**src/rtl/cpu_pkg.sv**
```systemverilog
// Shared CPU definitions used by the fetch and decode stages.
package cpu_pkg;

   localparam int XLEN = 32;

   localparam logic [31:0] EBREAK_INSTR = 32'h0010_0073;
   localparam logic [31:0] NOP_INSTR_C  = 32'h0000_0013;

   typedef enum logic {
      FETCH_RUN    = 1'b0,
      FETCH_HALTED = 1'b1
   } fetch_state_t;

   typedef struct packed {
      logic        valid;
      logic [31:0] pc;
      logic [31:0] instr;
   } ifid_t;

   // Clear the two byte-offset bits so the result is a word address.
   function automatic logic [31:0] word_align(input logic [31:0] addr);
      return {addr[31:2], 2'b00};
   endfunction

endpackage

```
**src/rtl/fetch_pc_reg.sv**
```systemverilog
// Program counter register with its next-PC selection:
// reset value, redirect load, hold, or sequential +4 (wrapping).
module fetch_pc_reg
   import cpu_pkg::*;
#(
   parameter logic [XLEN-1:0] RESET_PC = '0
) (
   input  logic            clk,
   input  logic            rst,
   input  logic            load,
   input  logic [XLEN-1:0] load_pc,
   input  logic            hold,
   output logic [XLEN-1:0] pc
);

   // Reset wins, then a redirect load, then hold, otherwise step one word.
   always_ff @(posedge clk) begin
      if (rst) begin
         pc <= RESET_PC;
      end else if (load) begin
         pc <= load_pc;
      end else if (hold) begin
         pc <= pc;
      end else begin
         pc <= pc + 32'd4;
      end
   end

endmodule

```
**src/rtl/instruction_fetch.sv**
```systemverilog
// Instruction fetch stage: owns the PC, addresses the combinational
// instruction ROM and captures its word into the IF/ID register.
// Halts on EBREAK until a redirect or reset.
// Optional build macro FETCH_MISALIGN_TRAP_EN: a redirect to a target that
// is not word aligned is refused and halts fetch with o_misaligned set.
module instruction_fetch
   import cpu_pkg::*;
#(
   parameter logic [31:0] RESET_PC   = 32'h0000_0000,
   parameter int          IMEM_WORDS = 32,
   parameter logic [31:0] NOP_INSTR  = NOP_INSTR_C
) (
   input  logic        i_clk,
   input  logic        i_rst,
   input  logic        i_stall,
   input  logic        i_redirect_valid,
   input  logic [31:0] i_redirect_pc,
   output logic [31:0] o_imem_addr,
   input  logic [31:0] i_imem_instr,
   output logic        o_ifid_valid,
   output logic [31:0] o_ifid_pc,
   output logic [31:0] o_ifid_instr,
`ifdef FETCH_MISALIGN_TRAP_EN
   output logic        o_misaligned,
`endif
   output logic        o_halted,
   output logic        o_fault
);

   localparam logic ST_RUN    = FETCH_RUN;
   localparam logic ST_HALTED = FETCH_HALTED;

   localparam logic [29:0] IMEM_LIMIT = 30'(IMEM_WORDS);

   logic        state;
   logic [31:0] pc_q;
   ifid_t       ifid_q;
   logic        fault_q;
   logic        in_range;
   logic        misalign_redirect;
   logic        pc_load;
   logic        pc_hold;

`ifdef FETCH_MISALIGN_TRAP_EN
   logic        misaligned_q;
   assign misalign_redirect = i_redirect_valid & (i_redirect_pc[1:0] != 2'b00);
`else
   logic        unused_redirect_lsbs;
   assign unused_redirect_lsbs = ^i_redirect_pc[1:0];
   assign misalign_redirect    = 1'b0;
`endif

   assign in_range = (pc_q[31:2] < IMEM_LIMIT);
   assign pc_load  = i_redirect_valid & ~misalign_redirect;
   assign pc_hold  = i_stall | (state == ST_HALTED) | ~in_range | misalign_redirect;

   fetch_pc_reg #(
      .RESET_PC (RESET_PC)
   ) u_pc (
      .clk     (i_clk),
      .rst     (i_rst),
      .load    (pc_load),
      .load_pc (word_align(i_redirect_pc)),
      .hold    (pc_hold),
      .pc      (pc_q)
   );

   // IF/ID capture, run/halt state and sticky fault flags; priority is
   // reset, redirect, stall, then the per-state normal behaviour.
   always_ff @(posedge i_clk) begin
      if (i_rst) begin
         ifid_q.valid <= 1'b0;
         ifid_q.pc    <= 32'h0;
         ifid_q.instr <= NOP_INSTR;
         state        <= ST_RUN;
         fault_q      <= 1'b0;
`ifdef FETCH_MISALIGN_TRAP_EN
         misaligned_q <= 1'b0;
`endif
      end else if (i_redirect_valid) begin
         ifid_q.valid <= 1'b0;
         ifid_q.instr <= NOP_INSTR;
`ifdef FETCH_MISALIGN_TRAP_EN
         if (misalign_redirect) begin
            misaligned_q <= 1'b1;
            state        <= ST_HALTED;
         end else begin
            state        <= ST_RUN;
         end
`else
         state        <= ST_RUN;
`endif
      end else if (!i_stall) begin
         case (state)
            ST_RUN: begin
               if (in_range) begin
                  ifid_q.valid <= 1'b1;
                  ifid_q.pc    <= pc_q;
                  ifid_q.instr <= i_imem_instr;
                  if (i_imem_instr == EBREAK_INSTR) begin
                     state <= ST_HALTED;
                  end
               end else begin
                  ifid_q.valid <= 1'b0;
                  ifid_q.pc    <= pc_q;
                  ifid_q.instr <= NOP_INSTR;
                  fault_q      <= 1'b1;
               end
            end
            ST_HALTED: begin
               ifid_q.valid <= 1'b0;
               ifid_q.instr <= NOP_INSTR;
            end
            default: begin
               state <= ST_RUN;
            end
         endcase
      end
   end

   assign o_imem_addr  = pc_q;
   assign o_ifid_valid = ifid_q.valid;
   assign o_ifid_pc    = ifid_q.pc;
   assign o_ifid_instr = ifid_q.instr;
   assign o_halted     = (state == ST_HALTED);
   assign o_fault      = fault_q;
`ifdef FETCH_MISALIGN_TRAP_EN
   assign o_misaligned = misaligned_q;
`endif

endmodule
```
**config.mk**
```make
export PLATFORM = ihp-sg13g2
export DESIGN_NAME = instruction_fetch
export DESIGN_NICKNAME = d
export VERILOG_FILES = /design/src/rtl/cpu_pkg.sv /design/src/rtl/fetch_pc_reg.sv /design/src/rtl/instruction_fetch.sv
export SDC_FILE = /design/constraint.sdc
export NUM_CORES = 1
export LEC_CHECK = 0
export ABC_AREA = 1
export BUFFER_PORTS_ARGS = -buffer_cell sg13g2_buf_2
export CELL_PAD_IN_SITES_DETAIL_PLACEMENT = 2
export CELL_PAD_IN_SITES_GLOBAL_PLACEMENT = 2
export CORE_MARGIN = 35
export CORE_UTILIZATION = 25
export CTS_CLUSTER_DIAMETER = 40
export CTS_CLUSTER_SIZE = 8
export DETAILED_ROUTE_END_ITERATION = 7
export GPL_TIMING_DRIVEN = 0
export HOLD_SLACK_MARGIN = 0.06
export PLACE_DENSITY = 0.73
export RECOVER_POWER = 25
export SKIP_LAST_GASP = 1
export SYNTH_ARGS = -nofsm -noshare
export SYNTH_HDL_FRONTEND = slang
export SYNTH_HIERARCHICAL = 1
export SYNTH_SLANG_ARGS = --single-unit
```
**constraint.sdc**
```tcl
create_clock -name i_clk -period 2.29 [get_ports i_clk]
set_input_delay 0.458 -clock i_clk [delete_from_list [all_inputs] [get_ports i_clk]]
set_output_delay 0.458 -clock i_clk [all_outputs]
set_load 0.1 [all_outputs]
```
# ---- Word level (Yosys, flattened, before mapping)
# Index checks and enable logic that the tools add are counted.
# Widths: inputs -> output; s select.
dict set report word_totals {
  ff_bits 99
  input_bits 68
  output_inout_bits 99
  word_cells 28
}
dict set report classes {
  n_addsub 1
  n_lt_le_gt_ge 1
  eq_ne 2
  n_mux 8
  bitwise_logic 6
  n_reduce_logical 3
}
# cell count
set ops {}
lappend ops {{$mux 65} 1}
lappend ops {{$mux 32} 2}
lappend ops {{$pmux 32 s2} 1}
lappend ops {{$add 32x3->32 const B} 1}
lappend ops {{$eq 32x21->1 const B} 1}
lappend ops {{$lt 30x6->1 const B} 1}
lappend ops {{$not 1->1} 4}
lappend ops {{$reduce_and 4->1} 1}
lappend ops {{$mux 1} 3}
lappend ops {{$reduce_and 3->1} 1}
lappend ops {{$ne 2x2->1 const B} 1}
lappend ops {{$or 1x1->1} 2}
lappend ops {{$pmux 1 s2} 1}
lappend ops {{$reduce_or 2->1} 1}

# ---- Longest topological paths before layout
# Gate-level depths: netlist of run 1.
dict set report logic_depth {
  depth_word 5
  ltp_mapped 14
  ltp_nobuf 14
}

# ---- By module
# Netlist of run 1, hierarchy kept.
# module instances cells_per_inst area_per_inst_um2 seq_area_each_um2
set by_module_without_submodules {}
lappend by_module_without_submodules {instruction_fetch 1 359 5722.6 3282.2}
lappend by_module_without_submodules {fetch_pc_reg 1 226 3297.5 1567.6}

# ---- Least setup slack after synthesis of run 1
# No wires, ideal clock.
dict set report synth_path {
  kind {register to register}
  from {reg u_pc.pc[2]}
  to {reg u_pc.pc[30]}
  setup_ns 0.126
  arrival_ns 2.668
  required_ns 2.164
  setup_slack_ns -0.503
  stages_incl_launch_ff 15
  n_path_buf 0
  period_less_slack_ns 2.793
  path_cell_list {dfrbpq_1 nand3_1 nor3_2 nand4_1 nor3_2 nand4_1 nor3_2 nand4_1 nor3_2 nand4_1 nor3_2 nand3_1 nand2b_2 nand3_1 a21oi_1}
}
dict set report synth_between {
  elab_chain_len 4
  elab_cells_between_ends 7
  classes_between {add/sub (1); order compare (1); eq/ne (1); mux (2); bitwise (2)}
}
# item line
set synth_rtl {}
lappend synth_rtl {{start: declaration} fetch_pc_reg.sv:13} ;# output logic [XLEN-1:0] pc
lappend synth_rtl {{start signal: assignment} fetch_pc_reg.sv:21} ;# pc <= load_pc;
lappend synth_rtl {{start signal: assignment} fetch_pc_reg.sv:23} ;# pc <= pc;
lappend synth_rtl {{start signal: assignment} fetch_pc_reg.sv:25} ;# pc <= pc + 32'd4;
lappend synth_rtl {{$lt 30x6->1} instruction_fetch.sv:53} ;# assign in_range = (pc_q[31:2] < IMEM_LIMIT);
lappend synth_rtl {{$not 1->1 (no source line)} n/a}
lappend synth_rtl {{$or 1x1->1} instruction_fetch.sv:55} ;# assign pc_hold = i_stall | (state == ST_HALTED) | ~in_range | misalign_redirect;
lappend synth_rtl {{$ne 2x2->1 (no source line)} n/a}
# Parallel ways exist; a longest one is shown, timed or not. The select of a mux whose other input is x is not followed.
# A chain may end at the register's enable or synchronous reset.

# ---- Worst setup path after layout of run 1
dict set report layout_path {
  from {in i_stall}
  to {reg u_pc.pc[13]}
}
dict set report layout_between {
  elab_chain_len 3
}
# item line
set layout_rtl {}
lappend layout_rtl {{start: declaration} instruction_fetch.sv:15} ;# input logic i_stall,
lappend layout_rtl {{$or 1x1->1 (2 in a row)} instruction_fetch.sv:55}
lappend layout_rtl {{net pc_hold} instruction_fetch.sv:42} ;# logic pc_hold;
lappend layout_rtl {{$ne 2x2->1 (no source line)} n/a}
# The timed path passes the listed nets, and every way through them passes these cells.

==> flow_metrics.tcl, run 1 <==
set metrics [dict create \
    n_antenna_cell 0 \
    setup_viol 0 \
    fin_ws_ps 57.6 \
    core_mm2 0.0351 \
    synth_common_cells "dfrbpq_1, a21oi_1, inv_1" \
    synthSimpleGateAreaFrac_pct 20.9 \
    worst_setup_path_end_kind "flip-flop" \
    worstMarginPinSlew_ps 474 \
    drv_slew 0 \
    total_power_uw 4630 \
    cts_max_path_buffers 2 \
    cpPeakStageDelay_ps 290 \
    cellPowerDensity_mw_per_mm2 373 \
    ys_ff_latch 99 \
    drtPass1Iterations 4 \
    critPathMostFrequentCell "buf_1" \
    hp-class "reg2reg" \
    violations "max-fanout violations" \
    cp_max_fo 8 \
    peakVddDrop_mv 8.48 \
    ys_top_cells_by_area "dfrbpq_1, a21oi_1, nand3_1" \
    crit_chain "buf_2, nor2_1, buf_1, buf_2, nand2_2, nor2_1, buf_2, buf_1, buf_1, buf_1, nand3_1, a21oi_1" \
    max_freq_mhz 448 \
    taps 0 \
    drtIter0Drc 181 \
    fp-row-count 49 \
    track_usage_pct 5.94 \
    overflow 0 \
    io_pins 167 \
    drv_cap 0 \
    ys_seq_area_share_pct 53.8 \
    drc 0 \
    initial_core_util_pct 25.7 \
    num-fill-cells 2505 \
    synth_comb_area_leader "simple AND/OR/NAND/NOR gates" \
    yosys.area.top_type "dfrbpq_1" \
    numCtsBuffers 17 \
    startpoint_type "input pin" \
    nNetsFinal 994 \
    io_buffers 163 \
    place_area_mm2 0.0115 \
    cts_sinks 99 \
    dp_hpwl_um 25600 \
    syn_to_final_growth_pct 37.6 \
    status "finished, violations left" \
    clkTransAtPathRegs_ps 30 \
    synthCells 585 \
    synth_mux_area_share_pct 0 \
    synth.top_cell.area_share_pct 53.8 \
    hold_viol 0 \
    routed_wirelength_um 30700 \
    tritoncts "built" \
    clk_latency_ps 310 \
    avgSynthCellArea_um2 15.4 \
    post_drt_wl_per_cell_um 32.7 \
    worstPathArrival_ps 2410 \
    cts-root-buf "buf_8" \
    design_area_mm2 0.0124 \
    worstSetupPathType "in2reg" \
    grt_pass1_vias 5522 \
    synth-xor-area-share_pct 0.161 \
    vias 4916 \
    synth_cell_types 28 \
    finalCritPeriodShare_pct 97.5 \
    cts_hold_buf 0 \
    grt_start_max_net_pins 17 \
    place_congestion 0.553 \
    synth.most_common_cell "dfrbpq_1" \
    relSlewSlack_pct 81.1 \
    layout-drive-gt1-share_pct 19.1 \
    syn_area_mm2 0.00902 \
    die-width_um 260 \
    floorplan.die.height_um 260 \
    pre_cts_ws_ps -646 \
    yosys_warnings 4 \
    finClkSkew_ps 14.4 \
    power_leakage_uw 1.44 \
    required_ps 2470 \
    synth-compound-area-share_pct 16.9 \
    drtAntennaViolNets 0 \
    fin_crit_ps 2230 \
    viasPerCell 5.24 \
    setup_tns_ps 0 \
    antenna_found_initial 0 \
    drv_fanout 1 \
    grt_pass1_wl_um 44100 \
    rsz0062_at_grt "yes" \
    synthFlopType "dfrbpq_1" \
    htreeDepth 4 \
    floorplan.die_area_mm2 0.0676 \
    slowest_stage "nor2_1" \
]
state kept, by name, summed over array words and instances (netlist names):
signal / cells
o_ifid_instr: 32
o_fault: 1
o_ifid_pc: 32
o_ifid_valid: 1
u_pc/pc: 32
o_halted: 1
cell type report:
class	count	area (um^2)	share of cell area (%)
flip-flops and latches	99	4860	39.1
multi-input cells	379	3420	27.6
repair buffers	224	1850	14.9
clock buffers	19	764	6.15
tie cells	101	733	5.91
inverters	69	377	3.04
plain buffers	35	332	2.68
clock inverters	13	70.8	0.570
worst max-delay path: cells and delay by family:
kind | cells | cell delay, ps
buf+inv | 7 | 1180
simple gates | 4 | 690
compound gates | 1 | 90
cells in the final DEF (no fill, tap or decap), drive strengths merged:
master       netlist  layout
nand4              5       5
and2               1       1
inv               69      82
a21oi             96      96
xnor2              1       1
nand2b            23      23
nand3b             2       2
nand3             66      66
tiehi              2      99
nor2              40      40
buf               35     277
nor3               7       7
dfrbpq            99      99
nor2b              4       4
nand2             67      67
a221oi             1       1
or2                1       1
dlygate4sd2        0       1
tielo              1       2
a22oi             28      28
o21ai             37      37
cell families after synthesis:
group                  Yosys count
flip-flops                      99
other                            3
AND/OR/NAND/NOR                216
buffers and inverters          104
AO/OA/AOI/OAI                  162
XOR/XNOR                         1
timing repair:
| action | in CTS | in global routing |
|---|---|---|
| gates cloned | 0 | 0 |
| pin swaps | 8 | 10 |
| setup buffers | 18 | 8 |
| endpoints found under the setup margin | 16 | 17 |
| gates resized for setup | 1 | 3 |
stage by stage:
step                      std cells  utilization, %  hold slack [ps]
after floorplan                 683               -              454
after global placement          846            32.0              276
after detailed placement        881            32.7              279
after CTS                       931            35.4              289
after global routing            939            35.3              304
final                           939            35.3              282
report_power, final:
group	switching, uW	total [uW]	internal (uW)
clock	563	1640	1070
combinational	412	538	126
sequential	43.5	2460	2410
worst paths after layout:
kind                startpoint            to  slack (ps)  depth (start not counted)
setup / recovery       i_stall   u_pc/pc[13]          60                         12
hold / removal    o_ifid_pc[2]  o_ifid_pc[2]         280                          2
setup reg to reg    u_pc/pc[3]   u_pc/pc[30]          80                         15
hold reg to reg   o_ifid_pc[2]  o_ifid_pc[2]         280                          2
metal layers:
metal | vias to the layer above | global-route usage [%] | wire (um) | part of all wire (%)
Metal3 | 43 | 9.74 | 13800 | 45
Metal5 | - | 0 | 19 | 0.062
Metal2 | 2212 | 14.5 | 16600 | 54
Metal1 | 2655 | - | - | -
Metal4 | 6 | 0 | 251 | 0.82
Power figures use the tool's default switching activity.
==> run 2, diff against run 1 <==
==> constraint.sdc (replaced) <==
create_clock -name i_clk -period 2.29 [get_ports i_clk]
set_input_delay 0.1145 -clock i_clk [delete_from_list [all_inputs] [get_ports i_clk]]
set_output_delay 0.1145 -clock i_clk [all_outputs]
set_load 0.1 [all_outputs]
==> flow_metrics.tcl, run 2 (synthesis results as in run 1) <==
set metrics [dict create \
    startpoint_type "flip-flop" \
    hold_viol 0 \
    place_area_mm2 0.0115 \
    initial_core_util_pct 25.7 \
    numCtsBuffers 17 \
    drc 0 \
    track_usage_pct 6.19 \
    post_drt_wl_per_cell_um 31.9 \
    switching_share_pct 21.9 \
    drtIter0Drc 213 \
    critPathMostFrequentCell "nor3_2" \
    worstMarginPinSlew_ps 475 \
    layout_commonest_cell "buf_1" \
    cts_sinks 99 \
    drtPass1Iterations 4 \
    wl_metal4_um 369 \
    n_antenna_cell 0 \
    overflow 0 \
    final_cells 999 \
    cp_max_fo 6 \
    setup_viol 0 \
    fin_crit_ps 2230 \
    dp_hpwl_um 25600 \
    placed_cells 881 \
    cell_internal_pwr_uw 3670 \
    antenna_found_initial 0 \
    worst_setup_path_end_kind "flip-flop" \
    finalCritPeriodShare_pct 97.6 \
    design_area_mm2 0.0134 \
    place_congestion 0.553 \
    hp-class "in2reg" \
    total_power_uw 4700 \
    die-width_um 260 \
    drv_cap 0 \
    power_leakage_uw 1.40 \
    critPathBufInv 1 \
    clk_latency_ps 310 \
    crit_chain "nand3_1, nor3_2, nand4_1, nor3_2, nand4_1, nor3_2, nand4_1, nor3_2, nand4_1, buf_2, nor3_2, nand3_1, nand2b_1, nand3_1, a21oi_1" \
    path_delay_family "simple AND/OR/NAND/NOR gates" \
    grt_pass1_vias 5760 \
    worstSetupPathType "reg2reg" \
    drt-metal2-wl_um 17600 \
    grt_pass1_wl_um 46200 \
    layout-drive-gt1-share_pct 17.6 \
    mostFrequentLayoutCells "buf_1, buf_2, tiehi, a21oi_1, dfrbpq_1" \
    wl_metal3_um 13900 \
    drtAntennaViolNets 0 \
    floorplan.die_area_mm2 0.0676 \
    peakVddDrop_mv 5.82 \
    fp-row-count 49 \
    vias 5100 \
    htreeDepth 4 \
    fin_util_pct 38.2 \
    rsz0062_at_grt "yes" \
    drv_fanout 1 \
    status "finished, violations left" \
    clkTransAtPathRegs_ps 30 \
    relSlewSlack_pct 81.1 \
    taps 0 \
    io_buffers 163 \
    required_ps 2460 \
    cpPeakStageDelay_ps 180 \
    slowest_stage "dfrbpq_2" \
    core_mm2 0.0351 \
    grt_start_max_net_pins 17 \
    floorplan.die.height_um 260 \
    cts_max_path_buffers 2 \
    p_seq_share_pct 52.3 \
    clkPwrFrac_pct 34.8 \
    cellPowerDensity_mw_per_mm2 350 \
    cts-root-buf "buf_8" \
    finClkSkew_ps 14.4 \
    tritoncts "built" \
    power_switching_uw 1030 \
    worstPathArrival_ps 2410 \
    power_frac_comb_pct 12.9 \
    nNetsFinal 1054 \
    timing.hold.ws_ps 80.8 \
    routed_wirelength_um 31900 \
    viasPerCell 5.11 \
    violations "max-fanout violations" \
    syn_to_final_growth_pct 48.7 \
    max_freq_mhz 447 \
    drv_slew 0 \
    io_pins 167 \
]
run 2: final timing paths:
kind                           from            to  slack [ps]  cells after the start
hold / removal    i_redirect_pc[29]   u_pc/pc[29]          80                      3
hold reg to reg        o_ifid_pc[2]  o_ifid_pc[2]         280                      2
setup reg to reg         u_pc/pc[3]   u_pc/pc[31]          60                     15
setup / recovery         u_pc/pc[3]   u_pc/pc[31]          60                     15
run 2: power groups by stage:
stage	clock, uW	combinational [uW]	sequential [uW]
floorplan	0	146	2690
global placement	0	524	2480
detailed placement	0	545	2480
CTS	1690	615	2460
global route	1760	654	2460
finish	1640	607	2460
run 2: repair_timing:
item	CTS	global route
setup buffers	18	8
endpoints found under the setup margin	16	17
hold buffers	60	0
resized for setup	1	2
pin swaps	8	10
endpoints found under the hold margin	62	0
run 2: worst register-to-register path, delay by kind of cell, from the launching register on:
kind | cells | stage delay [ps]
buffers and inverters | 1 | 120
and+or+nand+nor | 13 | 1720
AOI/OAI and AO/OA | 1 | 90
DFF | 1 | 180
run 2: layout make-up:
cell class | count | area [um^2]
buffer | 35 | 350
clock buffer | 19 | 764
clock inverter | 13 | 70.8
fill | 2443 | 21700
timing repair buffer | 284 | 2830
inverter | 69 | 377
sequential | 99 | 4860
tie | 101 | 733
multi-input combinational | 379 | 3430
run 2: per-layer routing:
metal / part of all wire [%] / GRT usage, %
Metal5: 0 / 0
Metal4: 1.2 / 0
Metal3: 44 / 9.87
Metal2: 55 / 15.4
run 2: stage by stage:
stage	setup TNS (ps)	setup WS, ps
global placement	-3720	-607
CTS	-6.95	-6.95
detailed placement	-4430	-646
floorplan	-1460	-292
finish	0	55.1
global route	-704	-153
==> run 3, diff against run 2 <==
- PLACE_DENSITY: 0.73 -> 0.72
- SYNTH_HIERARCHICAL: 1 -> not set
- clock period: 2.29 -> 2.8 ns (I/O delays scaled with it)
==> flow_metrics.tcl, run 3 <==
set metrics [dict create \
    synth.top_cell.area_share_pct 57.8 \
    drc 0 \
    drtIter0Drc 154 \
    hold_viol 0 \
    setup_viol 0 \
    num-fill-cells 2143 \
    worstSetupPathType "reg2reg" \
    drtPass1Iterations 4 \
    final_cells 857 \
    cts_max_path_buffers 2 \
    clk_latency_ps 300 \
    clkTransAtPathRegs_ps 30 \
    drtAntennaViolNets 0 \
    overflow 0 \
    synthFlopType "dfrbpq_1" \
    synthCells 495 \
    ys_top_cells_by_area "dfrbpq_1, a21oi_1, nand3_1" \
    required_ps 2970 \
    post_drt_wl_per_cell_um 34.8 \
    htreeDepth 4 \
    syn_to_final_growth_pct 49.0 \
    peakVddDrop_mv 4.02 \
    finClkSkew_ps 4.82 \
    antenna_found_initial 0 \
    avgSynthCellArea_um2 16.3 \
    synth.most_common_cell "dfrbpq_1" \
    drv_cap 0 \
    worst_setup_path_end_kind "flip-flop" \
    routed_wirelength_um 29800 \
    io_pins 167 \
    die-width_um 250 \
    vias 4518 \
    worstPathArrival_ps 1610 \
    relSlewSlack_pct 81.2 \
    cts-root-buf "buf_8" \
    grt_start_max_net_pins 17 \
    floorplan.die.height_um 250 \
    ys_ff_latch 95 \
    taps 0 \
    max_freq_mhz 693 \
    n_antenna_cell 0 \
    track_usage_pct 6.36 \
    drv_fanout 1 \
    synth_common_cells "dfrbpq_1, a21oi_1, nand2_1" \
    io_buffers 158 \
    largest_reg_flops 32 \
    grt_pass1_vias 5204 \
    core_mm2 0.0311 \
    worstMarginPinSlew_ps 471 \
    hp-class "in2reg" \
    floorplan.die_area_mm2 0.0623 \
    rsz0062_at_grt "no" \
    synth_cell_types 24 \
    cts_sinks 95 \
    tritoncts "built" \
    total_power_uw 3670 \
    grt_pass1_wl_um 43000 \
    layout_commonest_cell "buf_2" \
    power_leakage_uw 1.25 \
    nNetsFinal 926 \
    violations "max-fanout violations" \
    fp-row-count 46 \
    viasPerCell 5.27 \
    initial_core_util_pct 25.9 \
    yosys.area.top_type "dfrbpq_1" \
    fin_crit_ps 1440 \
    setup_tns_ps 0 \
    status "finished, violations left" \
    placed_cells 784 \
    ys_seq_area_share_pct 57.8 \
    numCtsBuffers 17 \
    drv_slew 0 \
    yosys_warnings 1 \
    cp_max_fo 8 \
    dp_hpwl_um 24400 \
    startpoint_type "flip-flop" \
    layout-drive-gt1-share_pct 18.7 \
    cellPowerDensity_mw_per_mm2 306 \
    place_congestion 0.550 \
    syn_area_mm2 0.00806 \
    finalCritPeriodShare_pct 51.5 \
    mostFrequentLayoutCells "buf_2, buf_1, dfrbpq_1, tiehi, a21oi_1" \
]
==> run 3: metrics by stage <==
stage                     cell area, um^2  hold slack [ps]  setup WS, ps  utilization, %
after CTS                           12100             60.4          1380            38.8
after detailed placement            10400              279          1340            33.5
after floorplan                      8760              250          1490               -
after global placement              10200              277          1640            32.7
final                               12000             68.1          1360            38.6
after global routing                12000             66.5          1190            38.6
==> run 3: routing by layer <==
metal / vias up / GRT usage, % / routed length (um)
Metal5: - / 0 / 0
Metal4: 0 / 0.138 / 477
Metal3: 40 / 10.1 / 12900
Metal2: 2129 / 15.8 / 16400
Metal1: 2349 / - / -
==> run 3: final cells by class <==
type / count / area (um^2) / share of cell area (%)
plain buffers: 41 / 394 / 3.28
clock buffers: 17 / 749 / 6.24
clock inverters: 1 / 5.44 / 0.0453
inverters: 37 / 216 / 1.80
multi-input cells: 320 / 2770 / 23.1
flip-flops and latches: 95 / 4650 / 38.8
tie cells: 99 / 719 / 5.98
repair buffers: 247 / 2500 / 20.8
==> run 3: worst max-delay path, stage by stage (launching register included) <==
cell and delay [ps]:
dfrbpq_1 190, nor2_1 220, nand2_2 100, buf_4 100, buf_1 170, buf_2 150, buf_1 180, o21ai_1 140
a21oi_1 60
==> run 3: timing repair <==
action | 4_1_cts | 5_1_grt
hold buffers | 55 | 0
setup buffers | 0 | 0
gates resized for setup | 0 | 0
endpoints found under the hold margin | 55 | 0
==> run 3: worst paths after layout <==
| check | from | to | slack (ps) | depth (start not counted) |
|---|---|---|---|---|
| setup / recovery | o_halted | o_ifid_pc[20] | 1360 | 8 |
| hold / removal | i_imem_instr[1] | o_ifid_instr[1] | 70 | 3 |
| setup reg to reg | o_halted | o_ifid_pc[20] | 1360 | 8 |
| hold reg to reg | o_ifid_pc[28] | o_ifid_pc[28] | 280 | 2 |
==> run 3: logic make-up after synthesis <==
| group | Yosys count | share of synthesized area, % |
|---|---|---|
| xor+xnor | 3 | 0.541 |
| buf+inv | 78 | 7.59 |
| other cells | 2 | 0.180 |
| flops | 95 | 57.8 |
| compound gates | 134 | 15.2 |
| simple gates | 183 | 18.8 |
==> run 3: where the power goes <==
| part | switching (uW) | internal (uW) | total [uW] |
|---|---|---|---|
| Clock | 431 | 856 | 1290 |
| Sequential | 24.8 | 1890 | 1920 |
| Combinational | 336 | 130 | 467 |
| Total | 792 | 2880 | 3670 |
